<file path="src/rtl/layer_sequencer.sv">
// rtl/layer_sequencer.sv - time-multiplexes one external neuron across a dense layer.
// Optional WAIT timeout with sticky error when LAYER_SEQ_TIMEOUT_EN is defined.
module layer_sequencer #(
   parameter int NUM_INPUTS  = 2,
   parameter int NUM_NEURONS = 4,
   parameter int WIDTH       = 8,
   parameter int IDX_W       = $clog2(NUM_NEURONS) + 1,
   parameter int TIMEOUT     = 255
) (
   input  logic                         clk,
   input  logic                         reset,
   input  logic                         start,
   input  logic [WIDTH*NUM_INPUTS-1:0]  layer_in,
   output logic                         w_rd_en,
   output logic [IDX_W-1:0]             w_addr,
   input  logic [WIDTH*NUM_INPUTS-1:0]  w_data,
   output logic                         n_start,
   output logic [WIDTH*NUM_INPUTS-1:0]  n_weights,
   output logic [WIDTH*NUM_INPUTS-1:0]  n_inputs,
   input  logic [2*WIDTH:0]             n_result,
   input  logic                         n_done,
   output logic                         out_valid,
   output logic [IDX_W-1:0]             out_index,
   output logic [WIDTH-1:0]             out_data,
   output logic [WIDTH*NUM_NEURONS-1:0] layer_out,
   output logic                         busy,
   output logic                         layer_done,
   output logic                         error
);

   typedef enum logic [2:0] {
      S_IDLE, S_FETCH, S_LOAD, S_FIRE, S_WAIT, S_STORE, S_DONE
   } state_t;

   localparam logic [IDX_W-1:0] LAST_IDX = IDX_W'(NUM_NEURONS - 1);

   state_t           state;
   logic [IDX_W-1:0] idx;

   // Only the activated low byte of the neuron result is consumed.
   logic unused_result_bits;
   assign unused_result_bits = ^n_result[2*WIDTH:WIDTH];

`ifdef LAYER_SEQ_TIMEOUT_EN
   localparam int CNT_W = $clog2(TIMEOUT + 1);
   logic [CNT_W-1:0] wait_cnt;
   logic             error_q;
   assign error = error_q;
`else
   localparam int UNUSED_TIMEOUT = TIMEOUT;
   assign error = 1'b0;
`endif

   always_ff @(posedge clk or posedge reset) begin
      if (reset) begin
         state      <= S_IDLE;
         idx        <= '0;
         w_rd_en    <= 1'b0;
         w_addr     <= '0;
         n_start    <= 1'b0;
         n_weights  <= '0;
         n_inputs   <= '0;
         out_valid  <= 1'b0;
         out_index  <= '0;
         out_data   <= '0;
         layer_out  <= '0;
         busy       <= 1'b0;
         layer_done <= 1'b0;
`ifdef LAYER_SEQ_TIMEOUT_EN
         wait_cnt   <= '0;
         error_q    <= 1'b0;
`endif
      end else begin
         w_rd_en    <= 1'b0;
         n_start    <= 1'b0;
         out_valid  <= 1'b0;
         layer_done <= 1'b0;
         case (state)
            S_IDLE: begin
               if (start) begin
                  n_inputs <= layer_in;
                  idx      <= '0;
                  w_addr   <= '0;
                  w_rd_en  <= 1'b1;
                  busy     <= 1'b1;
`ifdef LAYER_SEQ_TIMEOUT_EN
                  error_q  <= 1'b0;
`endif
                  state    <= S_FETCH;
               end
            end
            S_FETCH: state <= S_LOAD;
            S_LOAD: begin
               n_weights <= w_data;
               n_start   <= 1'b1;
               state     <= S_FIRE;
            end
            S_FIRE: begin
`ifdef LAYER_SEQ_TIMEOUT_EN
               wait_cnt <= '0;
`endif
               state <= S_WAIT;
            end
            S_WAIT: begin
               if (n_done) begin
                  out_valid <= 1'b1;
                  out_index <= idx;
                  out_data  <= n_result[WIDTH-1:0];
                  for (int i = 0; i < NUM_NEURONS; i++) begin
                     if (idx == IDX_W'(i))
                        layer_out[WIDTH*i +: WIDTH] <= n_result[WIDTH-1:0];
                  end
                  state <= S_STORE;
               end
`ifdef LAYER_SEQ_TIMEOUT_EN
               else if (wait_cnt == CNT_W'(TIMEOUT - 1)) begin
                  // Abandon the whole pass: no result, no layer_done.
                  error_q <= 1'b1;
                  busy    <= 1'b0;
                  state   <= S_IDLE;
               end else begin
                  wait_cnt <= wait_cnt + CNT_W'(1);
               end
`endif
            end
            S_STORE: begin
               if (idx == LAST_IDX) begin
                  layer_done <= 1'b1;
                  state      <= S_DONE;
               end else begin
                  idx     <= idx + IDX_W'(1);
                  w_addr  <= idx + IDX_W'(1);
                  w_rd_en <= 1'b1;
                  state   <= S_FETCH;
               end
            end
            S_DONE: begin
               busy  <= 1'b0;
               state <= S_IDLE;
            end
            default: begin
               busy  <= 1'b0;
               state <= S_IDLE;
            end
         endcase
      end
   end

endmodule
</file>
<file path="config.mk">
export PLATFORM = ihp-sg13g2
export DESIGN_NAME = layer_sequencer
export DESIGN_NICKNAME = d
export VERILOG_FILES = /design/src/rtl/layer_sequencer.sv
export SDC_FILE = /design/constraint.sdc
export NUM_CORES = 1
export LEC_CHECK = 0
export BUFFER_PORTS_ARGS = -buffer_cell sg13g2_buf_4
export CORE_AREA = 25 25 151 129
export DETAILED_ROUTE_END_ITERATION = 6
export DIE_AREA = 0 0 176 154
export GPL_ROUTABILITY_DRIVEN = 0
export PLACE_DENSITY = 0.84
export SLEW_MARGIN = 20
export SYNTH_ARGS = -nofsm -noshare
export SYNTH_HDL_FRONTEND = slang
export SYNTH_SLANG_ARGS = --single-unit
</file>
<file path="constraint.sdc">
create_clock -name clk -period 2.6 [get_ports clk]
set_input_delay 0.13 -clock clk [delete_from_list [all_inputs] [get_ports clk]]
set_output_delay 0.13 -clock clk [all_outputs]
set_load 0.02 [all_outputs]
</file>
==> results.cfg, run 1 <==
[outcome]
status = finished, violations left
violations = fanout limit

[sta]
setup_viol = 0
maxSlewHeadroom_pct = 76.77
worstMarginPinSlew_ps = 582.5
fin_skew_ps = 4.787
max_freq_mhz = 695.4
slew_violations = 0
finalCriticalPeriod_ps = 1438
setup_tns_ps = 0
drv_fanout = 1
rsz0062_at_grt = no
fin_crit_sh_pct = 55.31
hold_violations = 0

[setup_path]
worstSetupPathType = reg2reg
crit_arrival_ps = 1650
start_kind = flop
end_kind = flop
rrSetupSlack_ps = 1160
critical_path.max_fanout = 8
cp.required_ps = 2810

[floorplan]
start_util_pct = 47.86
io_pins = 137
tap-cell-count = 0
fp.dieW_um = 176
die_h_um = 154
rows = 27
dieArea_um2 = 27100
core_um2 = 12790

[route]
top_layer = Metal4
wl_metal2_um = 7610
routed-wl-metal4_um = 54
wl_um = 13570
vias_per_cell = 5.311
ant_nets = 0
drc = 0
avgRoutedWirePerCell_um = 32.24
wl_metal3_um = 5909
dr.pass1.iters = 4
via_count = 2236
first_iter_violations = 51

[cells_and_area]
multiInputGateArea_um2 = 1767
stdcell_count = 421
nets = 466
drive_above_1_share_pct = 34.68
layout_common_cells = buf_4 (127), dfrbpq_1 (86), mux2_1 (75)
stdcell_area_um2 = 9105
area_growth_pct = 48.77
postLayoutCoreUtil_pct = 71.21
ff_latch_area_um2 = 4213
num-fill-cells = 525
final_common_cell = buf_4
n_antenna_cell = 0

[clocking]
cts_buffers = 17
cts_setup_buffers = 0
cts-root-buf = buf_4
cts_tree = built
postCtsHoldBufs = 40
clk_path_buf_depth = 2
clkTransAtPathRegs_ps = 30
cts_sinks = 86
cts-htree-levels = 4
post_cts_resized = 0
clk-insertion-delay-late_ps = 330

[grt]
grt_pass1_wl_um = 20350
grt_start_max_net_pins = 17
antenna_found_initial = 0
gr-usage-all-layers_pct = 6.932
grt_pass1_vias = 2598
grt_overflow = 0

[placed_design]
place_area_um2 = 8005
hpwl_um = 10310
dp.cells = 354
port_buffers = 126

[synthesis]
synthFlopType = dfrbpq_1
synth_cells = 215
synth-compound-area-share_pct = 1.749
synth_xor_xnor_area_share_pct = 0
ys_types = 24
syn_avg_cell_area_um2 = 28.46
synthSimpleGateAreaFrac_pct = 4.892
synth_comb_area_leader = multiplexers
ys_ff_latch = 86
yosysWarnings = 1
syn-cell-area_um2 = 6120
seq_area_frac_synth_pct = 68.84
muxShareOfSynthArea_pct = 22.24
syn_nets = 268

[pwr]
peakVddDrop_mv = 7.766
fin_total_pwr_mw = 5.103
p_leak_nw = 323.7
power_per_cell_area_nw_per_um2 = 560.5

[flow_run]
cap_viol_max_count = 0

[worst_hold_path]
holdCritPathClass = in2reg
cells by family after synthesis:
kind of cell,after synthesis
multiplexers,75
flip-flops,86
AND/OR/NAND/NOR,29
other,1
buffers and inverters,14
AO/OA/AOI/OAI,10
critical path, stage by stage (launching register included):
cell and delay [ps]:
dfrbpq_1 190, buf_1 140, nor2_1 170, nand2_1 240, buf_1 210, buf_1 210, mux2_1 170
sequential cells by signal, indices dropped and copies added, names as in the netlist:
signal	cells
layer_out	32
n_inputs	16
n_weights	16
out_data	8
idx	3
out_index	3
state	3
busy	1
layer_done	1
n_start	1
out_valid	1
w_rd_en	1
cells in the mapped netlist (2+ instances only):
cell	number	area, um2
and3_1	2	25.40
mux2_1	75	1361
nand2b_1	3	27.22
a21o_1	4	50.80
nand3b_1	3	38.10
nor4_2	2	43.55
buf_1	3	21.77
nor2_1	5	36.29
nor3_1	2	18.14
nand2_1	5	36.29
nand4_1	2	21.77
dfrbpq_1	86	4213
buf_4	2	29.03
a21oi_1	3	27.22
buf_2	4	36.29
inv_1	4	21.77
nor2b_1	2	18.14
o21ai_1	2	18.14
cell type report:
| class | instances | area share, % |
|---|---|---|
| Clock inverter | 10 | 0.5978 |
| Tie cell | 1 | 0.07971 |
| Timing Repair Buffer | 189 | 29.10 |
| Clock buffer | 17 | 4.304 |
| Multi-Input combinational cell | 114 | 19.41 |
| Inverter | 4 | 0.2391 |
| Sequential cell | 86 | 46.27 |
routing by layer:
metal | vias to the layer above | track usage, %
Metal4 | 0 | 0
Metal2 | 995 | 17.88
Metal1 | 1229 | -
Metal3 | 12 | 10.66
Metal5 | - | 0
final timing paths:
check	startpoint	endpoint	cells past startpoint
worst max-delay path	state[0]$_DFFE_PP0P_	n_inputs[10]$_DFFE_PP0P_	6
worst min-delay path	start	state[0]$_DFFE_PP0P_	3
worst max register to register	state[0]$_DFFE_PP0P_	n_inputs[10]$_DFFE_PP0P_	6
worst min register to register	busy$_DFFE_PP0P_	busy$_DFFE_PP0P_	2
max in group asynchronous	reset	idx[1]$_DFFE_PP0P_	5
min in group asynchronous	reset	n_inputs[8]$_DFFE_PP0P_	2
stage by stage:
| step | hold WS (ps) | setup slack, ps |
|---|---|---|
| final | 23.84 | 1162 |
| after global placement | 295.5 | 1190 |
| after floorplan | 259.2 | 774.1 |
| after CTS | 13.81 | 1141 |
| after detailed placement | 303.3 | 1159 |
| after global routing | 13.00 | 1026 |
power by group:
part / internal, mW / switching [mW]
clock network: 0.475 / 0.328
logic: 0.885 / 0.680
registers: 2.53 / 0.209
total: 3.89 / 1.22
Note: power is estimated with default switching activity, not from simulation.
==> run 2: changes to the inputs <==
CORE_AREA = 25 25 157 134   (was 25 25 151 129)
DIE_AREA = 0 0 182 159   (was 0 0 176 154)
PLACE_DENSITY = 0.81   (was 0.84)
clock period = 1.18 ns   (was 2.6 ns; I/O delays follow)
==> run 2 against run 1 <==
The flow still finishes with violations (fanout limit). Cell area rose by 1.9%. First-iteration DRC count rose by 67%. Power rose by 120%. Critical endpoint is now layer_out[20]$_DFFE_PP0P_.
==> results.cfg, run 2 (same netlist as run 1, synthesis figures left out) <==
[setup_path]
r2r-end = layer_out[20]$_DFFE_PP0P_
cp.required_ps = 1390
critical_path.max_fanout = 8
crit_arrival_ps = 1320
r2r_cells = 4
rrSetupSlack_ps = 70
end_kind = flop
r2r-start = state[2]$_DFFE_PP0P_
start_kind = flop
worstSetupPathType = reg2reg

[route]
wl_um = 13530
drc = 0
ant_nets = 0
first_iter_violations = 85
via_count = 2319
avgRoutedWirePerCell_um = 31.17
vias_per_cell = 5.343
dr.pass1.iters = 4

[clocking]
clk-insertion-delay-late_ps = 330
cts-root-buf = buf_4
cts_buffers = 17
clk_path_buf_depth = 2
cts_tree = built
clkTransAtPathRegs_ps = 30
cts-htree-levels = 4
cts_sinks = 86

[grt]
gr-usage-all-layers_pct = 6.439
antenna_found_initial = 0
grt_pass1_vias = 2660
grt_pass1_wl_um = 20480
grt_start_max_net_pins = 17
grt_overflow = 0

[placed_design]
port_buffers = 126
hpwl_um = 10470
dp.cells = 365
place_area_um2 = 8127

[sta]
slew_violations = 0
worstMarginPinSlew_ps = 226.8
rsz0062_at_grt = no
finalCriticalPeriod_ps = 1107
fin_skew_ps = 3.032
maxSlewHeadroom_pct = 90.96
setup_viol = 0
hold_violations = 0
finalHoldWorstSlack_ps = 155.8
setup_tns_ps = 0
fin_crit_sh_pct = 93.84
max_freq_mhz = 903.1
drv_fanout = 1

[pwr]
peakVddDrop_mv = 5.707
fin_total_pwr_mw = 11.29
power_per_cell_area_nw_per_um2 = 1218
p_leak_nw = 385.2

[outcome]
status = finished, violations left
violations = fanout limit

[cells_and_area]
n_antenna_cell = 0
area_growth_pct = 51.53
layout_common_cells = buf_4 (129), dfrbpq_1 (86), mux2_1 (75)
largest_reg_flops = 32
num-fill-cells = 611
drive_above_1_share_pct = 37.33
nets = 479
final_common_cell = buf_4
reg_top3 = layer_out x32, n_inputs x16, n_weights x16
largest-register = layer_out
stdcell_area_um2 = 9273
stdcell_count = 434

[floorplan]
tap-cell-count = 0
start_util_pct = 43.97
die_h_um = 159
fp.dieW_um = 182
dieArea_um2 = 28940
core_um2 = 13920
io_pins = 137
rows = 28

[worst_hold_path]
hold_end = out_valid$_DFF_PP0_
worstHoldStart = n_done
holdCritPathClass = in2reg
hold_depth = 4

[flow_run]
cap_viol_max_count = 0
-- run 2: how the worst max path moves through the flow --
stage,end,start,cells past startpoint
floorplan,layer_out[10]$_DFFE_PP0P_,state[0]$_DFFE_PP0P_,5
global placement,out_data[1]$_DFFE_PP0P_,state[2]$_DFFE_PP0P_,4
detailed placement,out_data[4]$_DFFE_PP0P_,state[2]$_DFFE_PP0P_,4
CTS,out_index[1]$_DFFE_PP0P_,state[2]$_DFFE_PP0P_,4
global route,n_weights[9]$_DFFE_PP0P_,state[1]$_DFFE_PP0P_,5
finish,layer_out[20]$_DFFE_PP0P_,state[2]$_DFFE_PP0P_,4
-- run 2: power by group --
| part | internal, mW | switching (mW) | total (mW) |
|---|---|---|---|
| Sequential | 5.57 | 0.480 | 6.05 |
| Combinational | 2.01 | 1.47 | 3.48 |
| Clock | 1.05 | 0.725 | 1.77 |
-- run 2: repair_timing --
item | in CTS | in global routing
hold endpoints to repair | 75 | 0
gates resized for setup | 0 | 5
hold buffers | 42 | 0
setup buffers | 0 | 0
endpoints found under the setup margin | 0 | 20
-- run 2: final cells by class --
cell class                 instances  area (um2)  area share (%)
clock buffer                      17       391.9           4.226
clock inverter                    10       54.43          0.5870
inverter                           4       23.59          0.2544
multi-input combinational        114        1771           19.10
sequential                        86        4213           45.43
tie                                1       7.258         0.07826
timing repair buffer             202        2812           30.33
-- run 2: metal layers --
metal   wire [um]  track usage [%]  vias up
Metal4         35                0        0
Metal5          0                0        -
Metal3       6104            10.63       12
Metal2       7390            15.65     1047
Metal1          -                -     1260
-- run 2: critical path, stage by stage, from the launching register on --
cell and delay, ps:
dfrbpq_1 240, nand2_1 200, nor4_2 150, buf_2 200
mux2_1 190
-- run 2: per-stage QoR --
stage	utilization, %	worst slack [ps]
final	66.62	72.73
after global placement	58.38	39.88
after global routing	66.62	4.782
after detailed placement	58.38	19.40
after CTS	66.51	6.441
after floorplan	-	44.92
==> run 3: changes to the inputs <==
CORE_AREA = 25 25 165 140   (was 25 25 157 134)
DIE_AREA = 0 0 190 165   (was 0 0 182 159)
PLACE_DENSITY = 0.73   (was 0.81)
==> run 3 against run 2 <==
Combinational power about the same. Power rose by 11%. Cell area rose by 3.9%. Sequential power barely moved. Setup slack better by 31 ps. Critical endpoint unchanged. Flip-flop and latch count stayed put. The flow still finishes with violations (fanout limit). Largest cell class unchanged. Count of clock-buffer cells in the layout is the same.
==> results.cfg, run 3 (same netlist as run 1, synthesis figures left out) <==
[sta]
drv_fanout = 1
maxSlewHeadroom_pct = 90.73
hold_violations = 0
worstMarginPinSlew_ps = 232.5
finalCriticalPeriod_ps = 1076
slew_violations = 0
rsz0062_at_grt = no
setup_viol = 0
fin_crit_sh_pct = 91.23
fin_skew_ps = 5.187
max_freq_mhz = 929.0
setup_tns_ps = 0

[cells_and_area]
stdcell_area_um2 = 9633
area_growth_pct = 57.40
nets = 478
drive_above_1_share_pct = 37.18
largest-register = layer_out
num-fill-cells = 718
layout_common_cells = buf_4 (129), dfrbpq_1 (86), mux2_1 (75)
final_common_cell = buf_4
reg_top3 = layer_out x32, n_inputs x16, n_weights x16
n_antenna_cell = 0
largest_reg_flops = 32
postLayoutCoreUtil_pct = 61.02

[clocking]
cts_tree = built
cts-htree-levels = 4
cts_setup_buffers = 0
cts_buffers = 17
clk_path_buf_depth = 2
clk-insertion-delay-late_ps = 290
cts_sinks = 86
cts-root-buf = buf_8
clkTransAtPathRegs_ps = 30

[floorplan]
tap-cell-count = 0
fp.dieW_um = 190
start_util_pct = 38.77
dieArea_um2 = 31350
die_h_um = 165
io_pins = 137
rows = 30
core_um2 = 15790

[placed_design]
hpwl_um = 10480
place_area_um2 = 8156
port_buffers = 126

[grt]
grt_pass1_wl_um = 20650
antenna_found_initial = 0
gr-usage-all-layers_pct = 6.070
grt_pass1_vias = 2703
grt_start_max_net_pins = 17
grt_overflow = 0

[setup_path]
rrSetupSlack_ps = 100
r2r-start = state[1]$_DFFE_PP0P_
start_kind = flop
crit_start = state[1]$_DFFE_PP0P_
crit_arrival_ps = 1240
end_kind = flop
crit_path_end = layer_out[20]$_DFFE_PP0P_
cp.required_ps = 1350
critical_path.max_fanout = 8
r2r_cells = 4
r2r-end = layer_out[20]$_DFFE_PP0P_
worstSetupPathType = reg2reg

[route]
wl_um = 13860
drc = 0
ant_nets = 0
via_count = 2332
avgRoutedWirePerCell_um = 32.02
first_iter_violations = 96
vias_per_cell = 5.386
dr.pass1.iters = 4

[pwr]
p_leak_nw = 493.8
power_per_cell_area_nw_per_um2 = 1296
peakVddDrop_mv = 16.18

[outcome]
status = finished, violations left
violations = fanout limit

[flow_run]
cap_viol_max_count = 0

[worst_hold_path]
holdCritPathClass = in2async
## run 3: cell type report
type | instances | area [um2] | area share, %
sequential | 86 | 4213 | 43.74
timing repair buffer | 201 | 2814 | 29.21
multi-input combinational | 114 | 1771 | 18.38
clock buffer | 17 | 749.3 | 7.779
clock inverter | 10 | 54.43 | 0.5651
inverter | 4 | 23.59 | 0.2449
tie | 1 | 7.258 | 0.07534
## run 3: power by group
group | internal (mW) | switching [mW] | total [mW]
Clock | 2.05 | 0.914 | 2.96
Sequential | 5.57 | 0.457 | 6.03
Combinational | 2.00 | 1.49 | 3.49
Total | 9.63 | 2.86 | 12.5
## run 3: timing repair
item | in CTS | in global routing
resized for setup | 0 | 1
endpoints found under the setup margin | 0 | 10
hold buffers | 41 | 0
endpoints found under the hold margin | 73 | 0
## run 3: through the flow
stage / power, mW / std cells / hold slack, ps / setup WS (ps)
after global placement: 9.455 / 365 / 253.2 / 111.9
after global routing: 13.01 / 433 / 58.95 / 36.45
final: 12.48 / 433 / 61.02 / 103.5
after detailed placement: 9.523 / 365 / 253.8 / 65.51
after floorplan: 7.699 / 215 / 188.2 / 44.92
after CTS: 12.62 / 433 / 53.37 / 42.91
## run 3: worst max-delay path, cell delays in order (launching register included)
cell	delay, ps
dfrbpq_1	240
or2_1	200
nor4_2	150
buf_2	180
mux2_1	190
## run 3: layer usage
metal   wire (um)  GRT usage, %  vias up
Metal5          0             0        -
Metal4          2             0        0
Metal3       6376         10.06        2
Metal2       7485         14.79     1071
Metal1          -             -     1259
## run 3: how the worst min path moves through the flow
| stage | cells after the start | slack [ps] | from | to |
|---|---|---|---|---|
| 6_report | 2 | 60 | reset | busy$_DFFE_PP0P_ |
| 3_5_place_dp | 2 | 250 | w_data[6] | n_weights[6]$_DFFE_PP0P_ |
| 3_3_place_gp | 2 | 250 | layer_in[2] | n_inputs[2]$_DFFE_PP0P_ |
| 5_1_grt | 2 | 60 | reset | busy$_DFFE_PP0P_ |
| 4_1_cts | 2 | 50 | reset | busy$_DFFE_PP0P_ |
| 2_1_floorplan | 1 | 190 | n_result[2] | layer_out[10]$_DFFE_PP0P_ |
